`src/rtl/srt_div_sequencer.sv`:
```
// srt_div_sequencer: round-robin operand arbiter and load/iterate/capture sequencer for the FP32 SRT radix-4 divider; SRT_DIV_SEQ_SPECIAL_EN short-circuits zero operands
module srt_div_sequencer #(
    parameter int NUM_ITER = 14,
    parameter int DATA_W   = 32
) (
    input  logic              clk,
    input  logic              rst,
    input  logic              req0_valid,
    output logic              req0_ready,
    input  logic [DATA_W-1:0] req0_a,
    input  logic [DATA_W-1:0] req0_b,
    input  logic              req1_valid,
    output logic              req1_ready,
    input  logic [DATA_W-1:0] req1_a,
    input  logic [DATA_W-1:0] req1_b,
    output logic [DATA_W-1:0] div_dividend,
    output logic [DATA_W-1:0] div_divisor,
    output logic              div_rst_n,
    input  logic [DATA_W-1:0] div_quotient,
    output logic              rsp_valid,
    input  logic              rsp_ready,
    output logic              rsp_id,
    output logic [DATA_W-1:0] rsp_quotient,
    output logic              busy
);
    localparam int CW = $clog2(NUM_ITER + 1);
    typedef enum logic [1:0] {IDLE, LOAD, ITER, DONE} state_t;
    state_t            r_state;
    logic [CW-1:0]     r_cnt;
    logic              r_last_id;
    logic              w_grant;
    logic              w_accept;
    logic [DATA_W-1:0] w_a;
    logic [DATA_W-1:0] w_b;
    logic              w_special;
    logic [DATA_W-1:0] w_special_q;
    always_comb begin
        w_grant    = r_last_id ? !req0_valid : req1_valid;
        req0_ready = (r_state == IDLE) && req0_valid && !w_grant;
        req1_ready = (r_state == IDLE) && req1_valid && w_grant;
        w_accept   = req0_ready || req1_ready;
        w_a        = w_grant ? req1_a : req0_a;
        w_b        = w_grant ? req1_b : req0_b;
    end
`ifdef SRT_DIV_SEQ_SPECIAL_EN
    logic w_sign;
    logic w_a_zero;
    logic w_b_zero;
    always_comb begin
        w_sign      = w_a[DATA_W-1] ^ w_b[DATA_W-1];
        w_a_zero    = w_a[DATA_W-2:0] == '0;
        w_b_zero    = w_b[DATA_W-2:0] == '0;
        w_special   = w_a_zero || w_b_zero;
        w_special_q = w_b_zero ? {w_sign, 8'hFF, {(DATA_W-9){1'b0}}} : {w_sign, {(DATA_W-1){1'b0}}};
    end
`else
    always_comb begin
        w_special   = 1'b0;
        w_special_q = '0;
    end
`endif
    // The divider runs only while in ITER; every other state holds it in reset.
    assign div_rst_n = (r_state == ITER);
    assign rsp_valid = (r_state == DONE);
    assign busy      = (r_state != IDLE);
    always_ff @(posedge clk) begin
        if (rst) begin
            r_state      <= IDLE;
            r_cnt        <= '0;
            r_last_id    <= 1'b1;
            rsp_id       <= 1'b0;
            rsp_quotient <= '0;
            div_dividend <= '0;
            div_divisor  <= '0;
        end else begin
            case (r_state)
                IDLE: if (w_accept) begin
                    div_dividend <= w_a;
                    div_divisor  <= w_b;
                    rsp_id       <= w_grant;
                    r_last_id    <= w_grant;
                    rsp_quotient <= w_special ? w_special_q : rsp_quotient;
                    r_state      <= w_special ? DONE : LOAD;
                end
                LOAD: begin
                    r_cnt   <= '0;
                    r_state <= ITER;
                end
                ITER: if (r_cnt == CW'(NUM_ITER)) begin
                    rsp_quotient <= div_quotient;
                    r_state      <= DONE;
                end else begin
                    r_cnt <= r_cnt + 1'b1;
                end
                DONE: if (rsp_ready) r_state <= IDLE;
            endcase
        end
    end
endmodule

```
`config.mk`:
```
export PLATFORM = asap7
export DESIGN_NAME = srt_div_sequencer
export DESIGN_NICKNAME = d
export VERILOG_FILES = /design/src/rtl/srt_div_sequencer.sv
export SDC_FILE = /design/constraint.sdc
export NUM_CORES = 1
export LEC_CHECK = 0
export BUFFER_PORTS_ARGS = -buffer_cell BUFx2_ASAP7_75t_R
export CAP_MARGIN = 25
export CORE_MARGIN = 1.2
export CORE_UTILIZATION = 45
export CORNER = BC
export CTS_CLUSTER_DIAMETER = 40
export CTS_CLUSTER_SIZE = 14
export DETAILED_ROUTE_END_ITERATION = 16
export PLACE_DENSITY = 0.81
export SYNTH_ARGS = -nofsm -noshare
export SYNTH_HDL_FRONTEND = slang
export SYNTH_SLANG_ARGS = --single-unit
```
`constraint.sdc`:
```
# times in ps, capacitances in fF
create_clock -name clk -period 200 [get_ports clk]
set_input_delay 10 -clock clk [delete_from_list [all_inputs] [get_ports clk]]
set_output_delay 10 -clock clk [all_outputs]
set_load 2 [all_outputs]
```
==> summary.md <==
| Metric | Value |
|---|---|
| Cell mode on critical path | BUFx3 |
| FMAX | 5080 MHz |
| Synth unique cells | 24 |
| Post-route setup TNS | 0 ps |
| Fillers | 644 |
| M2 global-route usage | 20.8% |
| Top-Level Pins | 267 |
| Final Wtd Congestion | 0.554 |
| M4 Use GR | 6.45% |
| Syn nets | 796 |
| Slowest cell on crit path | DFFHQNx1 |
| Number of global-route vias before repair | 7622 |
| Maximum vdd drop | 7680 uV |
| Port Buf Inserts | 266 |
| Fin. Hold Viols | 0 |
| Num CTS Buffers | 9 |
| Largest net degree at the start of global routing | 45 |
| Die height | 16.1 um |
| Post-synthesis cell count | 631 |
| Seq/Total Area, Yosys | 36.1% |
| RSZ-0062 raised after global routing | true |
| 1st-iter DRT viols | 147 |
| Ant. Diodes | 0 |
| Flops & latches, synth | 104 |
| Gr busiest metal | M3 |
| Finished Layout Cells | 1321 |
| Drt wl/cell | 2.15 um |
| Synth async-reset ratio | 0% |
| Placed cells | 968 |
| Final #Nets | 1382 |
| Worst Hold Class | input pin to flip-flop |
| Critical path peak fanout | 44 |
| Top-count cell post-synth | INVx1 |
| WL final | 2840 um |
| Overflow after GRT | 0 |
| Outcome | finished, final reports clean |
| Top FF cell, synth | DFFHQNx1 |
| Root Driver | BUFx4 |
| Final HPWL DP | 1590 um |
| Worst R2R Setup Slack | 3 ps |
| Endpoints failing setup | 0 |
| Critical Path Sink Type | flip-flop |
| Max-Cap Viols | 0 |
| Total Routing Usage GR | 11.0% |
| H-tree depth | 3 |
| Via density | 6.57 |
| Dominant cell type by area after synthesis | DFFHQNx1 |
| P&R area growth vs syn | 56.4% |
| Area contributors post-synth | DFFHQNx1 (36%), OA31x2 (17%), AOI21x1 (9.0%) |
| Cell row count | 50 |
| Via Count | 8680 |
| Final Max Slew Viols | 0 |
| Total power | 2.34 mW |
| Core area | 184 sq um |
| RR Endpoint | div_dividend[18] |
| # clock sinks | 104 |
| HP Start | div_quotient[18] |
| Share of post-route cells with drive strength above 1 | 67.9% |
| Critical path required time | 242 ps |
| Worst-Margin Slew | 82.1 ps |
| Critical-path cell list | BUFx3, BUFx3, NAND2x1, BUFx6f, AND3x1, OA31x2, BUFx2 |
| Endpoint, Worst Hold | rsp_quotient[18] |
| CTS Buffer Depth | 2 |
| Pleak | 78.5 nW |
| Critical path arrival | 239 ps |
| Clock insertion delay at the later pin of the skew report | 50 ps |
| Hold path cells | 4 |
| Area of the die | 258 sq um |
| RR Startpoint | r_last_id |
| Syn Area/Cell | 0.133 sq um |
| Critical path class | flip-flop to flip-flop |
| Final Skew | 3.74 ps |
| Minimum clock period after layout | 197 ps |
| Final Util | 71.6% |
| Clk slew on worst S/H paths | 23 ps |
| Top-area cell type share of the netlist area | 36.1% |
| Slew margin rel. | 74.3% |
| Final hold slack | 2.15 ps |
| Synth top cells by count | INVx1 (109), DFFHQNx1 (104), OA21x2 (72) |
| Final worst-path cycle share | 98.5% |
| Number of synthesis warnings | 1 |
| Chip width | 16.1 um |
| Worst reg-to-reg path cell count | 7 |
| CTS tree | done |
| Final ANT Viol Nets | 0 |
| Synth Cell Area | 84.1 sq um |
| DR pass1 iterations | 4 |
| Worst setup SP type | flip-flop |
| Initial Utilization | 45.8% |
| Critical Path Max Stage Delay | 41 ps |
| Cell Pwr Density | 17800 mW/mm^2 |
| Residual DRC | 0 |
| First-pass GRT wire length | 3670 um |
| M3 Usage GRT | 21.0% |
through the flow:
step,setup WS (ps),cell area [sq um]
after global routing,-1.09,132
after floorplan,20.8,84.1
after global placement,12.3,105
final,3.06,132
after CTS,0.785,121
after detailed placement,10.2,105
how the worst max path moves through the flow:
stage / from / end / slack, ps / cells past startpoint
3_3_place_gp: r_state[0] / rsp_quotient[2] / 12 / 5
3_5_place_dp: r_state[0] / rsp_quotient[6] / 10 / 5
6_report: r_last_id / div_dividend[18] / 3 / 7
4_1_cts: r_last_id / req0_ready / 0.8 / 5
2_1_floorplan: r_state[0] / rsp_quotient[4] / 21 / 6
5_1_grt: r_last_id / req1_ready / -1 / 5
final cells by class:
cell class	instances	area, sq um	share of cell area (%)
multi-input cells	358	44.0	33.4
clock inverters	3	0.277	0.211
repair buffers	635	47.7	36.3
flip-flops and latches	104	30.3	23.1
inverters	109	4.77	3.62
well taps	100	2.92	2.22
clock buffers	12	1.55	1.17
state kept, by name (all words and copies together) (netlist names):
signal / count
div_dividend: 32
div_divisor: 32
r_cnt: 4
r_last_id: 1
r_state: 2
rsp_id: 1
rsp_quotient: 32
report_power, final:
part	internal [mW]	switching, mW
Clock	0.204	0.280
Sequential	0.890	0.0616
Combinational	0.497	0.409
cell usage in the layout (no fill, tap or decap), types with 3 or more instances in the layout:
| cell type | netlist | final |
|---|---|---|
| BUFx2 | 41 | 602 |
| INVx1 | 109 | 109 |
| DFFHQNx1 | 104 | 103 |
| OA21x2 | 72 | 72 |
| AND3x1 | 69 | 69 |
| AOI21x1 | 65 | 65 |
| OA31x2 | 64 | 64 |
| NAND2x1 | 34 | 34 |
| OA211x2 | 34 | 34 |
| BUFx3 | 12 | 20 |
| BUFx6f | 1 | 13 |
| BUFx4 | 4 | 9 |
| NOR2x1 | 4 | 4 |
| AND2x2 | 4 | 3 |
| OR3x1 | 3 | 3 |
what timing repair did:
action,in CTS,in global routing
hold buffers,199,135
gates cloned,1,0
hold endpoints to repair,101,78
endpoints found under the setup margin,2,3
gates resized for setup,7,4
pin swaps,0,1
setup buffers,0,4
per-layer routing:
metal / vias up / wire, um / part of all wire, %
M7: - / 0 / 0
M6: 0 / 0 / 0
M3: 777 / 1420 / 50
M2: 4431 / 846 / 30
M1: 3314 / - / -
M5: 0 / 169 / 6.0
M4: 158 / 402 / 14
worst max-delay path, delay by kind of cell, from the launching register on:
family	cells	cell delay [ps]
compound gates	1	21
buf+inv	4	65
flops	1	41
simple gates	2	39
cell families after synthesis:
| logic type | synth area share, % |
|---|---|
| AOI/OAI and AO/OA | 39.6 |
| and+or+nand+nor | 12.6 |
| DFF | 36.1 |
| buffers and inverters | 11.8 |
No activity file was read; power rests on OpenSTA's default activity.
